===== src/rtl/dff_arb_pkg.sv =====
// Shared types and configuration checks for the shared-register round-robin arbiter.
package dff_arb_pkg;

    typedef enum logic {ARB_IDLE, ARB_OWN} arb_state_e;

    localparam int MIN_NUM_REQ   = 2;
    localparam int MIN_MAX_BURST = 1;

    function automatic bit cfg_ok(input int num_req, input int max_burst);
        return (num_req >= MIN_NUM_REQ) && (max_burst >= MIN_MAX_BURST);
    endfunction

endpackage


===== src/rtl/dff_bank_arbiter_rr_picker.sv =====
// Combinational round-robin pick: first set req bit at or after start, wrapping modulo NUM_REQ.
module rr_picker #(
    parameter int NUM_REQ = 4
) (
    input  logic [NUM_REQ-1:0]         req,
    input  logic [$clog2(NUM_REQ)-1:0] start,
    output logic                       vld,
    output logic [$clog2(NUM_REQ)-1:0] idx
);
    localparam int IW = $clog2(NUM_REQ);

    logic [IW-1:0] c;

    always_comb begin
        vld = 1'b0;
        idx = '0;
        c   = start;
        for (int k = 0; k < NUM_REQ; k++) begin
            if (!vld && req[c]) begin
                vld = 1'b1;
                idx = c;
            end
            // explicit wrap keeps non-power-of-two NUM_REQ in range
            c = (c == IW'(NUM_REQ - 1)) ? '0 : c + IW'(1);
        end
    end

endmodule


===== src/rtl/dff_bank_arbiter.sv =====
// Round-robin owner of one shared WIDTH-bit register; the grantee writes its lane each cycle
// for up to MAX_BURST writes, then ownership passes on without an idle bubble.
module dff_bank_arbiter
    import dff_arb_pkg::*;
#(
    parameter int NUM_REQ   = 4,
    parameter int WIDTH     = 8,
    parameter int MAX_BURST = 4
) (
    input  logic                       clk,
    input  logic                       reset,
    input  logic [NUM_REQ-1:0]         req,
    input  logic [NUM_REQ*WIDTH-1:0]   wdata,
    output logic [NUM_REQ-1:0]         gnt,
    output logic [$clog2(NUM_REQ)-1:0] owner,
    output logic                       busy,
    output logic [WIDTH-1:0]           q
);
    localparam int IW = $clog2(NUM_REQ);
    localparam int CW = $clog2(MAX_BURST + 1);

    if (!cfg_ok(NUM_REQ, MAX_BURST)) begin : g_bad_cfg
        $error("dff_bank_arbiter: need NUM_REQ >= 2 and MAX_BURST >= 1");
    end

    arb_state_e        state, state_n;
    logic [NUM_REQ-1:0] gnt_n;
    logic [IW-1:0]     owner_n, ptr, ptr_n, pick_start, pick_idx;
    logic [CW-1:0]     cnt, cnt_n;
    logic [WIDTH-1:0]  q_n;
    logic              pick_vld, wr, last;
    logic [WIDTH-1:0]  lane [NUM_REQ];

    for (genvar i = 0; i < NUM_REQ; i++) begin : g_lane
        assign lane[i] = wdata[i*WIDTH +: WIDTH];
    end

    function automatic logic [IW-1:0] wrap_inc(input logic [IW-1:0] v);
        return (v == IW'(NUM_REQ - 1)) ? '0 : v + IW'(1);
    endfunction

    // one picker: start after the owner while owning, after the pointer while idle
    assign pick_start = (state == ARB_OWN) ? wrap_inc(owner) : wrap_inc(ptr);

    rr_picker #(.NUM_REQ(NUM_REQ)) u_pick (
        .req   (req),
        .start (pick_start),
        .vld   (pick_vld),
        .idx   (pick_idx)
    );

    assign wr   = (state == ARB_OWN) && req[owner];
    assign last = wr && (cnt == CW'(MAX_BURST - 1));
    assign busy = |gnt;

    always_comb begin
        state_n = state;
        gnt_n   = gnt;
        owner_n = owner;
        ptr_n   = ptr;
        cnt_n   = cnt;
        q_n     = q;
        if (wr) begin
            q_n   = lane[owner];
            cnt_n = cnt + CW'(1);
        end
        case (state)
            ARB_IDLE: begin
                if (pick_vld) begin
                    state_n         = ARB_OWN;
                    gnt_n           = '0;
                    gnt_n[pick_idx] = 1'b1;
                    owner_n         = pick_idx;
                    ptr_n           = pick_idx;
                    cnt_n           = '0;
                end
            end
            ARB_OWN: begin
                if (!req[owner] || last) begin
                    cnt_n = '0;
                    if (pick_vld) begin
                        gnt_n           = '0;
                        gnt_n[pick_idx] = 1'b1;
                        owner_n         = pick_idx;
                        ptr_n           = pick_idx;
                    end else begin
                        state_n = ARB_IDLE;
                        gnt_n   = '0;
                    end
                end
            end
            default: begin
                state_n = ARB_IDLE;
                gnt_n   = '0;
            end
        endcase
    end

    always_ff @(posedge clk) begin
        if (reset) begin
            state <= ARB_IDLE;
            gnt   <= '0;
            owner <= '0;
            ptr   <= IW'(NUM_REQ - 1);
            cnt   <= '0;
            q     <= '0;
        end else begin
            state <= state_n;
            gnt   <= gnt_n;
            owner <= owner_n;
            ptr   <= ptr_n;
            cnt   <= cnt_n;
            q     <= q_n;
        end
    end

endmodule


===== config.mk =====
export PLATFORM = asap7
export DESIGN_NAME = dff_bank_arbiter
export DESIGN_NICKNAME = d
export VERILOG_FILES = /design/src/rtl/dff_arb_pkg.sv /design/src/rtl/dff_bank_arbiter_rr_picker.sv /design/src/rtl/dff_bank_arbiter.sv
export SDC_FILE = /design/constraint.sdc
export NUM_CORES = 1
export LEC_CHECK = 0
export ABC_AREA = 1
export BUFFER_PORTS_ARGS = -buffer_cell BUFx2_ASAP7_75t_R
export CAP_MARGIN = 20
export CELL_PAD_IN_SITES_DETAIL_PLACEMENT = 0
export CELL_PAD_IN_SITES_GLOBAL_PLACEMENT = 2
export CORE_MARGIN = 1
export CORE_UTILIZATION = 36
export CORNER = WC
export CTS_CLUSTER_DIAMETER = 30
export DETAILED_ROUTE_END_ITERATION = 12
export PLACE_DENSITY_LB_ADDON = 0.1
export REMOVE_ABC_BUFFERS = 1
export SYNTH_ARGS = -nofsm -noshare
export SYNTH_HDL_FRONTEND = slang
export SYNTH_SLANG_ARGS = --single-unit

===== constraint.sdc =====
# times in ps, capacitances in fF
create_clock -name clk -period 1404 [get_ports clk]
set_clock_uncertainty 10 [all_clocks]
set_input_delay 280.8 -clock clk [delete_from_list [all_inputs] [get_ports clk]]
set_output_delay 280.8 -clock clk [all_outputs]
set_load 3 [all_outputs]

Word level (Yosys, flattened, before mapping)
Index checks and enable logic that the tools add are counted.
Widths: inputs -> output; s select.
Storage, ports and cells
  register bits after elaboration: 20
  bits of input ports: 38
  output and inout bits: 15
  word-level logic and storage cells: 89
Cells by class
  add/sub/neg operators: 6
  magnitude comparators: 8
  equal/unequal tests: 8
  multiplexer cells: 46
  bitwise logic cells: 2
  reductions and logical operators: 13
Operators with widths (count)
  $mux 2: 14
  $lt 2x3->1 const B: 6
  $bmux 8 s2: 1
  $mux 8: 2
  $mux 1: 12
  $mux 4: 3
  $add 2x1->2 const B: 5
  $bmux 1 s2: 5
  $eq 2x2->1 const B: 5
  $mux 3: 3
  $pmux 2 s2: 2
  $pmux 4 s2: 1
  $logic_and 1x1->1: 6
  $pmux 3 s2: 1
  $logic_not 1->1: 4
  $reduce_or 4->1: 1
  $add 3x1->3 const B: 1
  $eq 3x2->1 const B: 1
  $ge 3x3->1 const B: 1
  $not 2->3: 1
  $demux 1 s2: 1
  $ge 2x1->1 const B: 1
  $ne 2x1->1 const B: 1
  $ne 2x2->1 const B: 1
  4 further kinds: 4

Logic depth before layout (Yosys ltp)
Gate-level depths: netlist of the first run.
  depth after elaboration: 22
  depth in mapped cells: 13
  gate-level depth less buffers: 12

Hierarchy
From an unflattened synthesis of the first run, not the netlist that was laid out.
Unflattened totals
  cell total of the unflattened synthesis: 228
  area total of the unflattened synthesis: 26.259 um^2
By module, submodules not included
  dff_bank_arbiter: instances 1, cells each 181, area each 21.564 um^2, seq. area each 5.832 um^2
  rr_picker: instances 1, cells each 47, area each 4.695 um^2, seq. area each 0.000 um^2

Worst setup path after synthesis of the first run
OpenSTA, ideal clock, no wires.
  path type: input to register
  from: input req[3]
  to: register cnt[1]
  library setup time: 30.0 ps
  data arrival time: 584.6 ps
  required time: 1364.0 ps
  setup slack: 779.3 ps
  cell stages on the path: 8
  buffers on the path: 0
  cells stage by stage: INVx1 OAI21x1 NAND2x1 NOR2x2 NOR2x2 NAND3x2 OAI21x1 AND3x2
Between the ends
  cells in the longest elaborated chain, start to end: 14
  elaborated cells between the ends (all ways): 28
  classes of those cells: mux: 18; reduce/logical: 10
Ends and longest elaborated chain
  start: declaration: line dff_bank_arbiter.sv:12  | input logic [NUM_REQ-1:0] req,
  $bmux 1 s2: line dff_bank_arbiter_rr_picker.sv:19  | if (!vld && req[c]) begin
  $mux 1 (implied by the code): line dff_bank_arbiter_rr_picker.sv:19
  $mux 1: line dff_bank_arbiter_rr_picker.sv:19
  $logic_not 1->1: line dff_bank_arbiter_rr_picker.sv:19
  $logic_and 1x1->1: line dff_bank_arbiter_rr_picker.sv:19
  $mux 1: line dff_bank_arbiter_rr_picker.sv:19
  $logic_not 1->1: line dff_bank_arbiter_rr_picker.sv:19
  $logic_and 1x1->1: line dff_bank_arbiter_rr_picker.sv:19
  $mux 1: line dff_bank_arbiter_rr_picker.sv:19
  $logic_not 1->1: line dff_bank_arbiter_rr_picker.sv:19
  $logic_and 1x1->1: line dff_bank_arbiter_rr_picker.sv:19
  $mux 1: line dff_bank_arbiter_rr_picker.sv:19
  $mux 3: line dff_bank_arbiter.sv:69  | if (pick_vld) begin
  $pmux 3 s2 (*): line dff_bank_arbiter.sv:67  | case (state)
  end signal: assignment: line dff_bank_arbiter.sv:112  | cnt <= cnt_n;
  end: declaration: line dff_bank_arbiter.sv:29  | logic [CW-1:0] cnt, cnt_n;
Every way passes the cells marked *; elsewhere a longest branch is shown, timed or not. The select of a mux whose other input is x is not followed.
A chain may end at the register's enable or synchronous reset.

Final worst setup path of the first run
  from: register owner[0]
  to: output owner[0]
RTL lines
  start: declaration: line dff_bank_arbiter.sv:15  | output logic [$clog2(NUM_REQ)-1:0] owner,
  start signal: assignment: line dff_bank_arbiter.sv:110  | owner <= owner_n;
No word-level cell between the ends.

==> results of run 1 <==
## area by class of cell
cell class | instances | area share, %
Clock buffer | 3 | 0.683
Multi-Input combinational cell | 173 | 58.0
Inverter | 33 | 5.10
Tap cell | 62 | 5.65
Sequential cell | 20 | 18.2
Timing Repair Buffer | 54 | 12.3
## cells in the final DEF (no fill, tap or decap), types with 2 or more instances in the layout
| cell | n |
|---|---|
| AND2x2 | 14 |
| NOR2x2 | 6 |
| AO21x1 | 12 |
| XOR2x2 | 2 |
| OAI21x1 | 24 |
| OA21x2 | 29 |
| INVx1 | 30 |
| NOR2x1 | 15 |
| NAND3x1 | 4 |
| BUFx2 | 57 |
| AO22x1 | 8 |
| OR2x2 | 8 |
| NAND2x2 | 7 |
| AOI21x1 | 15 |
| NAND2x1 | 20 |
| DFFHQNx1 | 20 |
| AND3x1 | 3 |
## per-stage QoR
step                      hold slack, ps  cells
after global routing                 105    345
after global placement              98.2    342
final                               97.0    345
after floorplan                     95.5    226
after detailed placement            99.4    342
after CTS                           98.7    345
## worst paths after layout
kind / cells past startpoint / endpoint / slack, ps
setup / recovery: 3 / owner[0] / 708
hold / removal: 3 / gnt[2]$_SDFFE_PP0P_ / 97
setup reg to reg: 10 / cnt[1]$_SDFF_PP0_ / 719
hold reg to reg: 3 / gnt[2]$_SDFFE_PP0P_ / 97
## flip-flops by register name, indices dropped and copies added (netlist names)
name,count
owner,2
state,1
cnt,3
gnt,4
ptr,2
q,8
## layer usage
| layer | vias up | part of all wire, % |
|---|---|---|
| M1 | 869 | - |
| M2 | 1081 | 41 |
| M3 | 65 | 48 |
| M4 | 33 | 5.3 |
| M5 | 0 | 5.8 |
| M6 | 0 | 0 |
| M7 | - | 0 |
## power by group through the flow
stage | logic (uW) | registers [uW] | clock network [uW]
after floorplan | 79.0 | 27.7 | 0
after global placement | 93.9 | 26.3 | 0
after detailed placement | 94.1 | 26.2 | 0
after CTS | 94.2 | 25.6 | 5.72
after global routing | 99.0 | 26.0 | 6.09
final | 93.0 | 25.5 | 5.59
## cell families after synthesis
family | count (synthesis)
AND/OR/NAND/NOR | 82
buffers and inverters | 44
XOR/XNOR | 2
flip-flops | 20
AO/OA/AOI/OAI | 89
## tightest hold or removal path, delay by kind of cell, from the launching register on
family / cells / cell delay, ps
simple gates: 3 / 43
flops: 1 / 93
==> results by group, run 1 <==
Outcome
  – Status: finished clean

Layout
  – Inserted Diodes: 0
  – Final core utilization: 44.3%
  – Area occupied by multi-input gates: 18.6 um^2
  – Fill cells: 438
  – Fraction of layout cells with a size suffix above 1: 45.6%
  – Area growth, synth to finish: 18.3%
  – Design Area, Final: ~32 um^2
  – Nets: 323
  – Flip-flop and latch area: 5.83 um^2

Clock network
  – CTS max path bufs: 2
  – Post-CTS sizing: 0
  – Root buffer cell: BUFx2
  – Clock Sinks: 20
  – Post-CTS Setup Bufs: 0
  – Worst skew pair latency: 68 ps
  – CTS buffer count: 3
  – # H-tree levels: 1
  – Hold buffers post-CTS: 0
  – CTS tree: done
  – Clock slew at reported path FFs: 50 ps

Synthesis
  – Top cells by area, synth: DFFHQNx1 22%, OA21x2 11%, OAI21x1 10%
  – Mean Syn Cell Area: 0.114 um^2
  – Post-synthesis compound-gate area fraction: 35.9%
  – Count leader, synth: INVx1
  – Yosys cell types: 28
  – Post-synth top flop: DFFHQNx1
  – Top cells by count, synth: 30 x INVx1, 29 x OA21x2, 24 x OAI21x1
  – Synth Cell Area: between 20 and 30 um^2
  – Seq/Total Area, Yosys: a little over a fifth
  – Xor/xnor share of the synthesized area: around 1.2%
  – Largest family of logic cells by synthesized area: compound AO/OA/AOI/OAI gates
  – Simple-gate share of the synthesized area: 31.5%
  – Flops & latches, synth: 20
  – Yosys warnings: 1
  – Syn Inst Count: 237
  – Top-area cell type share of the netlist area: 21.6%
  – Async set-reset flop share out of synthesis: 0%
  – Adder-Cell Fraction of Synth Area: 0%
  – Area leader, netlist: DFFHQNx1

Routing
  – WL/cell: 1.59 um
  – M4 wire len: 29 um
  – WL M2: 224 um
  – WL final: 550 um
  – # DRC: 0
  – Vias/cell: 5.94
  – Post-route ant nets: 0
  – Drt first pass iters: 2
  – Initial DRC Count: 43
  – Routed vias: 2048
  – M3 WL: approximately 260 um

STA
  – Final Hold Fails: 0
  – PnR worst setup slack: roughly 710 ps
  – Max Freq: 1440 MHz
  – RSZ-0062 raised after global routing: false
  – Setup TNS: 0 ps
  – Fin. max-slew vios: 0
  – Final setup violation count: 0
  – Fin crit share: 49.6%
  – Least-Margin Pin Slew: approximately 260 ps
  – Fin crit period: 696 ps
  – Slew HR: 19.3%

Placement
  – Placed cell area: ~32 um^2
  – Place WS: 697 ps
  – Routability cong.: 0.536
  – Buffers on Ports: 52
  – Placed wire-length estimate: around 450 um

Pwr
  – P_sw: 63.9 uW
  – Tot Pwr: 124 uW
  – Clk pwr share: 4.5%
  – Seq pwr share: approximately a fifth
  – Internal power: 59.8 uW
  – Sw frac: around half
  – Comb pwr share: 75.0%
  – Leakage: around 0.35 uW
  – Power density over cell area: 3880 nW/um^2
  – Worst VDD drop: 0.857 mV

Floorplanning
  – Starting Density: 37.4%
  – IO Pins: 53
  – Die Y: 10.7 um
  – CORE AREA: 72.3 um^2
  – Die Wd: between 10 and 15 um
  – Total die area: 114 um^2
  – FP Rows: 31

Worst setup path
  – WP data arrival: 406 ps
  – CP delay by family, top: buffers and inverters
  – Crit-path slowest cell: INVx2
  – Cell chain of the critical path: BUFx2 > INVx2 > BUFx2
  – CP Launch Point: owner[0]$_SDFFE_PP0P_
  – Crit-path max cell delay: about 96 ps
  – Crit path kind: flop to output pin
  – Crit path top cell by count: BUFx2
  – CP bufs+invs: 3
  – Req. time, crit path: ~1100 ps
  – Worst R2R Start: owner[1]$_SDFFE_PP0P_
  – CP max FO: 24
  – Startpoint Class: flop
  – Critical Path End Type: output pin

Global routing
  – First-pass GRT wire length: 913 um
  – M3 Use GR: 12.7%
  – Grt M4 use: roughly 1.8%
  – M2 GRT Util: 13.7%
  – Gr usage total: 6.28%
  – GRT busiest layer: M2
  – Vias in the first global route: 2061
  – Grt total ovfl: 0
  – Pin count of the biggest net entering global routing: 25

Job
  – Max-cap violations: 0

Worst hold path
  – HP Start: gnt[2]$_SDFFE_PP0P_
  – Hold Path Class: flop to flop
(Power assumes the default switching activity.)
==> inputs of run 2 (changes only) <==
--- a/config.mk
+++ b/config.mk
@@ -11,7 +11,7 @@
 export CELL_PAD_IN_SITES_DETAIL_PLACEMENT = 0
 export CELL_PAD_IN_SITES_GLOBAL_PLACEMENT = 2
 export CORE_MARGIN = 1
-export CORE_UTILIZATION = 36
+export CORE_UTILIZATION = 33
 export CORNER = WC
 export CTS_CLUSTER_DIAMETER = 30
 export DETAILED_ROUTE_END_ITERATION = 12
==> constraint.sdc (replaced) <==
# times in ps, capacitances in fF
create_clock -name clk -period 690 [get_ports clk]
set_clock_uncertainty 10 [all_clocks]
set_input_delay 138 -clock clk [delete_from_list [all_inputs] [get_ports clk]]
set_output_delay 138 -clock clk [all_outputs]
set_load 3 [all_outputs]
==> run 2 against run 1 <==
Count of clock-buffer cells in the layout grew 1. First-iteration DRC count shrank 28%. Via count grew 0.83%. Total power grew 110%. Hold slack lost 22 ps. Critical endpoint is now cnt[1]$_SDFF_PP0_. Register-to-register slack lost 640 ps. Wire length grew 1.8%. Final area grew 1.6%. Combinational power grew 110%. Sequential cell count is the same. Sequential share of layout area shrank 0.29 points.
==> results by group, run 2 (synthesis gave the netlist of run 1 again) <==
Job
  – Max-cap violations: 0 (unchanged)

Global routing
  – Pin count of the biggest net entering global routing: 21 (was 25)
  – Gr usage total: 5.70% (was 6.28%)
  – Grt total ovfl: 0 (unchanged)
  – First-pass GRT wire length: 916 um (was 913 um)
  – Vias in the first global route: 2031 (was 2061)

STA
  – Final hold slack: 74.8 ps (was 97.0 ps)
  – RSZ-0062 raised after global routing: false (unchanged)
  – Fin. max-slew vios: 0 (unchanged)
  – Max Freq: about 1600 MHz
  – Fin crit period: around 610 ps
  – Slew HR: 20.4% (was 19.3%)
  – Setup TNS: 0 ps (unchanged)
  – Least-Margin Pin Slew: 255 ps (was 258 ps)
  – Fin crit share: between 80% and 90%
  – Final Hold Fails: 0 (unchanged)
  – Final setup violation count: 0 (unchanged)

Clock network
  – Worst skew pair latency: 69 ps (was 68 ps)
  – CTS buffer count: 3 (unchanged)
  – Hold buffers post-CTS: 0 (unchanged)
  – # H-tree levels: 1 (unchanged)
  – Clock Sinks: 20 (unchanged)
  – Root buffer cell: BUFx2 (unchanged)
  – Post-CTS Setup Bufs: 0 (unchanged)
  – Clock slew at reported path FFs: 55 ps (was 50 ps)
  – CTS tree: done (unchanged)
  – CTS max path bufs: 2 (unchanged)
  – Post-CTS sizing: 0 (unchanged)

Pwr
  – Worst VDD drop: 1.66 mV (was 0.857 mV)
  – Power density over cell area: 7880 nW/um^2 (was 3880 nW/um^2)
  – Leakage: 0.355 uW (was 0.347 uW)
  – Tot Pwr: 256 uW (was 124 uW)

Outcome
  – Status: finished clean (unchanged)

Layout
  – Fraction of layout cells with a size suffix above 1: 46.5% (was 45.6%)
  – Nets: 327 (was 323)
  – Area growth, synth to finish: 20.2% (was 18.3%)
  – Final core utilization: 40.5% (was 44.3%)
  – Commonest non-fill, non-tap cell in the layout: BUFx2 (unchanged)
  – Largest register FFs: 8 (unchanged)
  – Most frequent cells in the layout: 61 x BUFx2, 30 x INVx1, 29 x OA21x2 (was 57 x BUFx2, 30 x INVx1, 29 x OA21x2)
  – Top flop regs: q (8), gnt (4), cnt (3) (unchanged)
  – Reg with most FFs: q (unchanged)
  – Inserted Diodes: 0 (unchanged)

Floorplanning
  – Die Y: 11.1 um (was 10.7 um)
  – FP Rows: 33 (was 31)
  – Starting Density: 33.7% (was 37.4%)
  – Total die area: 122 um^2 (was 114 um^2)
  – Die Wd: 11.1 um (was 10.7 um)
  – IO Pins: 53 (unchanged)
  – CORE AREA: 80.4 um^2 (was 72.3 um^2)

Routing
  – # DRC: 0 (unchanged)
  – M3 WL: 234 um (was 263 um)
  – M4 wire len: 29 um (unchanged)
  – WL/cell: 1.58 um (was 1.59 um)
  – Post-route ant nets: 0 (unchanged)
  – WL M2: 258 um (was 224 um)
  – WL final: 560 um (was 550 um)
  – Initial DRC Count: 31 (was 43)
  – Drt first pass iters: 2 (unchanged)
  – Routed vias: 2065 (was 2048)
  – Vias/cell: 5.83 (was 5.94)

Placement
  – Placed wire-length estimate: 465 um (was 452 um)
  – Routability cong.: 0.527 (was 0.536)
  – Buffers on Ports: 52 (unchanged)

Worst setup path
  – Startpoint Class: flop (unchanged)
  – WP data arrival: 654 ps (was 406 ps)
  – Crit path kind: flop to flop (was flop to output pin)
  – Req. time, crit path: 735 ps (was 1113 ps)
  – CP max FO: 10 (was 24)
  – Critical Path End Type: flop (was output pin)

Worst hold path
  – Hold Path Class: input port to flop (was flop to flop)
[run 2: cell type report]
class / instances / area, um^2
Fill cell: 448 / 47.8
Multi-Input combinational cell: 173 / 18.6
Sequential cell: 20 / 5.83
Timing Repair Buffer: 58 / 4.23
Tap cell: 66 / 1.92
Inverter: 33 / 1.63
Clock buffer: 4 / 0.335
[run 2: worst max-delay path: stages, from the launching register on]
cell	delay, ps
DFFHQNx1	85
BUFx2	78
NOR2x1	56
AOI21x1	52
INVx1	45
OAI21x1	31
NAND2x2	26
NOR2x2	27
NAND3x2	24
OAI21x1	80
AND3x2	72
[run 2: where the power goes]
| part | internal [uW] | total (uW) | switching [uW] | leakage (uW) |
|---|---|---|---|---|
| combinational | 75.4 | 191 | 115 | 0.295 |
| sequential | 44.0 | 51.4 | 7.37 | 0.0557 |
| clock | 5.56 | 13.9 | 8.36 | 0.00471 |
| total | 125 | 256 | 131 | 0.355 |
[run 2: through the flow]
stage | std cells | cell area (um^2) | setup WS (ps)
floorplan | 226 | 26.0 | 11.5
global placement | 350 | 32.2 | 83.6
detailed placement | 350 | 32.2 | 79.9
CTS | 354 | 32.5 | 75.6
global route | 354 | 32.5 | 49.1
finish | 354 | 32.5 | 80.5
[run 2: layer usage]
layer	up-vias	share of wire, %	GRT usage (%)
M7	-	0	0
M6	0	0	0
M5	0	6.6	2.56
M4	31	5.2	1.28
M3	78	42	10.4
M2	1078	46	13.7
M1	878	-	-
[run 2: final timing paths]
path,start,to,slack [ps],depth (start not counted)
min reg2reg,gnt[2]$_SDFFE_PP0P_,gnt[2]$_SDFFE_PP0P_,96,3
max reg2reg,state$_SDFF_PP0_,cnt[1]$_SDFF_PP0_,80,10
min,reset,owner[1]$_SDFFE_PP0P_,75,2
max,state$_SDFF_PP0_,cnt[1]$_SDFF_PP0_,80,10
==> inputs of run 3 (changes only) <==
--- a/config.mk
+++ b/config.mk
@@ -16,6 +16,7 @@
 export CTS_CLUSTER_DIAMETER = 30
 export DETAILED_ROUTE_END_ITERATION = 12
 export PLACE_DENSITY_LB_ADDON = 0.1
+export RECOVER_POWER = 50
 export REMOVE_ABC_BUFFERS = 1
 export SYNTH_ARGS = -nofsm -noshare
 export SYNTH_HDL_FRONTEND = slang
==> run 3 against run 2 <==
Fmax decreased by 3.7%. Global-route usage unchanged. Cell count unchanged. Clock power about the same. Die area unchanged. Largest cell class unchanged.
==> results by group, run 3 (synthesis gave the netlist of run 1 again) <==
Layout
  – Fraction of layout cells with a size suffix above 1: 45.8% (was 46.5%)
  – Commonest non-fill, non-tap cell in the layout: BUFx2 (unchanged)
  – Top flop regs: q (8), gnt (4), cnt (3) (unchanged)
  – Final std cells w/o fill: 354 (unchanged)
  – Inserted Diodes: 0 (unchanged)
  – Largest register FFs: 8 (unchanged)
  – Fill cells: 451 (was 448)
  – Reg with most FFs: q (unchanged)
  – Nets: 327 (unchanged)
  – Area growth, synth to finish: 19.7% (was 20.2%)
  – Most frequent cells in the layout: 61 x BUFx2, 31 x INVx1, 29 x OA21x2 (was 61 x BUFx2, 30 x INVx1, 29 x OA21x2)

Outcome
  – Status: finished clean (unchanged)

STA
  – Final setup violation count: 0 (unchanged)
  – Slew HR: 20.2% (was 20.4%)
  – RSZ-0062 raised after global routing: false (unchanged)
  – Fin crit share: 91.7% (was 88.3%)
  – Setup TNS: 0 ps (unchanged)
  – PnR worst setup slack: 57.0 ps (was 80.5 ps)
  – Final Hold Fails: 0 (unchanged)
  – Fin. max-slew vios: 0 (unchanged)
  – Least-Margin Pin Slew: 255 ps (about the same)
  – Fin crit period: 633 ps (was 610 ps)
  – Max Freq: 1580 MHz (was 1640 MHz)

Worst setup path
  – Crit path kind: flop to flop (unchanged)
  – CP max FO: 13 (was 10)
  – Crit-path slowest cell: DFFHQNx1 (unchanged)
  – Crit path top cell by count: NAND2x1 (was OAI21x1)
  – Startpoint Class: flop (unchanged)
  – Crit-path max cell delay: 162 ps (was 85 ps)
  – CP delay by family, top: simple AND/OR/NAND/NOR gates (unchanged)
  – WP data arrival: 672 ps (was 654 ps)
  – CP bufs+invs: 1 (was 2)
  – R2R cell count: 12 (was 10)
  – Critical Path End Type: flop (unchanged)
  – Cell chain of the critical path: INVx1 > NAND2x1 > AOI21x1 > NOR2x1 > NAND2x1 > NAND2x1 > NOR2x2 > NAND3x1 > OAI21x1 > NAND2x2 > NAND2x2 > NOR2x2 (was BUFx2 > NOR2x1 > AOI21x1 > INVx1 > OAI21x1 > NAND2x2 > NOR2x2 > NAND3x2 > OAI21x1 > AND3x2)
  – Req. time, crit path: 729 ps (was 735 ps)
  – Crit. path cell count: 12 (was 10)

Clock network
  – CTS max path bufs: 2 (unchanged)
  – Root buffer cell: BUFx2 (unchanged)
  – CTS tree: done (unchanged)
  – Post-CTS Setup Bufs: 0 (unchanged)
  – Clock slew at reported path FFs: 53 ps (was 55 ps)
  – CTS buffer count: 3 (unchanged)
  – Hold buffers post-CTS: 0 (unchanged)
  – Clock Sinks: 20 (unchanged)
  – Post-CTS sizing: 0 (unchanged)
  – Worst skew pair latency: 69 ps (about the same)
  – # H-tree levels: 1 (unchanged)

Worst hold path
  – Hold Path Class: input port to flop (unchanged)
  – Hold depth: 2 (unchanged)

Floorplanning
  – Die Wd: 11.1 um (unchanged)
  – Die Y: 11.1 um (unchanged)
  – CORE AREA: 80.4 um^2 (unchanged)
  – IO Pins: 53 (unchanged)
  – FP Rows: 33 (unchanged)
  – Total die area: 122 um^2 (unchanged)
  – Starting Density: 33.7% (unchanged)

Routing
  – Vias/cell: 5.84 (was 5.83)
  – Drt first pass iters: 2 (unchanged)
  – WL final: 560 um (unchanged)
  – Routed vias: 2067 (was 2065)
  – Initial DRC Count: 35 (was 31)
  – M4 wire len: 32 um (was 29 um)
  – Post-route ant nets: 0 (unchanged)
  – WL M2: 256 um (was 258 um)
  – # DRC: 0 (unchanged)
  – WL/cell: 1.58 um (unchanged)
  – M3 WL: 235 um (was 234 um)
  – Top Metal Used: M5 (unchanged)

Global routing
  – Pin count of the biggest net entering global routing: 21 (unchanged)
  – Vias in the first global route: 2031 (unchanged)
  – Gr usage total: 5.70% (unchanged)
  – Grt total ovfl: 0 (unchanged)
  – First-pass GRT wire length: 916 um (unchanged)

Placement
  – Routability cong.: 0.527 (unchanged)
  – Place WS: 79.9 ps (unchanged)
  – Buffers on Ports: 52 (unchanged)
  – DP Cell Count: 350 (unchanged)
  – Placed wire-length estimate: 465 um (unchanged)

Pwr
  – Worst VDD drop: 1.66 mV (about the same)
  – Power density over cell area: 7840 nW/um^2 (was 7880 nW/um^2)
  – Tot Pwr: 254 uW (was 256 uW)
  – Leakage: 0.354 uW (was 0.355 uW)

Job
  – Max-cap violations: 0 (unchanged)
-- run 3: changes by cell type in the layout (fill, tap and decap cells not counted) --
| cell | delta |
|---|---|
| NAND3x2 | -1 |
| INVx1 | +1 |
| INVx2 | -1 |
| NAND3x1 | +1 |
-- run 3: power breakdown --
part / leakage (uW) / internal [uW] / switching (uW)
Combinational: 0.293 / 74.8 / 114
Sequential: 0.0557 / 44.0 / 7.28
Clock: 0.00471 / 5.56 / 8.31
Total: 0.354 / 124 / 129
-- run 3: worst paths after layout --
| check | end | start | slack, ps |
|---|---|---|---|
| max | gnt[2]$_SDFFE_PP0P_ | owner[0]$_SDFFE_PP0P_ | 57 |
| min | owner[1]$_SDFFE_PP0P_ | reset | 75 |
| max reg2reg | gnt[2]$_SDFFE_PP0P_ | owner[0]$_SDFFE_PP0P_ | 57 |
| min reg2reg | gnt[2]$_SDFFE_PP0P_ | gnt[2]$_SDFFE_PP0P_ | 96 |
-- run 3: per-layer routing --
layer	global-route usage [%]	up-vias
M1	-	879
M2	13.7	1071
M3	10.4	86
M4	1.28	31
M5	2.56	0
M6	0	0
M7	0	-
-- run 3: per-stage QoR --
step | util [%] | cell area (um^2) | hold slack (ps)
floorplan | - | 26.0 | 95.5
detailed placement | 40.1 | 32.2 | 97.7
global route | 40.3 | 32.4 | 72.6
finish | 40.3 | 32.4 | 75.2
CTS | 40.5 | 32.5 | 73.8
global placement | 40.1 | 32.2 | 97.5
-- run 3: cell type report --
type | instances | area [um^2] | area share, %
flip-flops and latches | 20 | 5.83 | 18.0
inverters | 33 | 1.62 | 5.00
repair buffers | 58 | 4.23 | 13.1
multi-input cells | 173 | 18.4 | 57.0
clock buffers | 4 | 0.335 | 1.04
well taps | 66 | 1.92 | 5.94
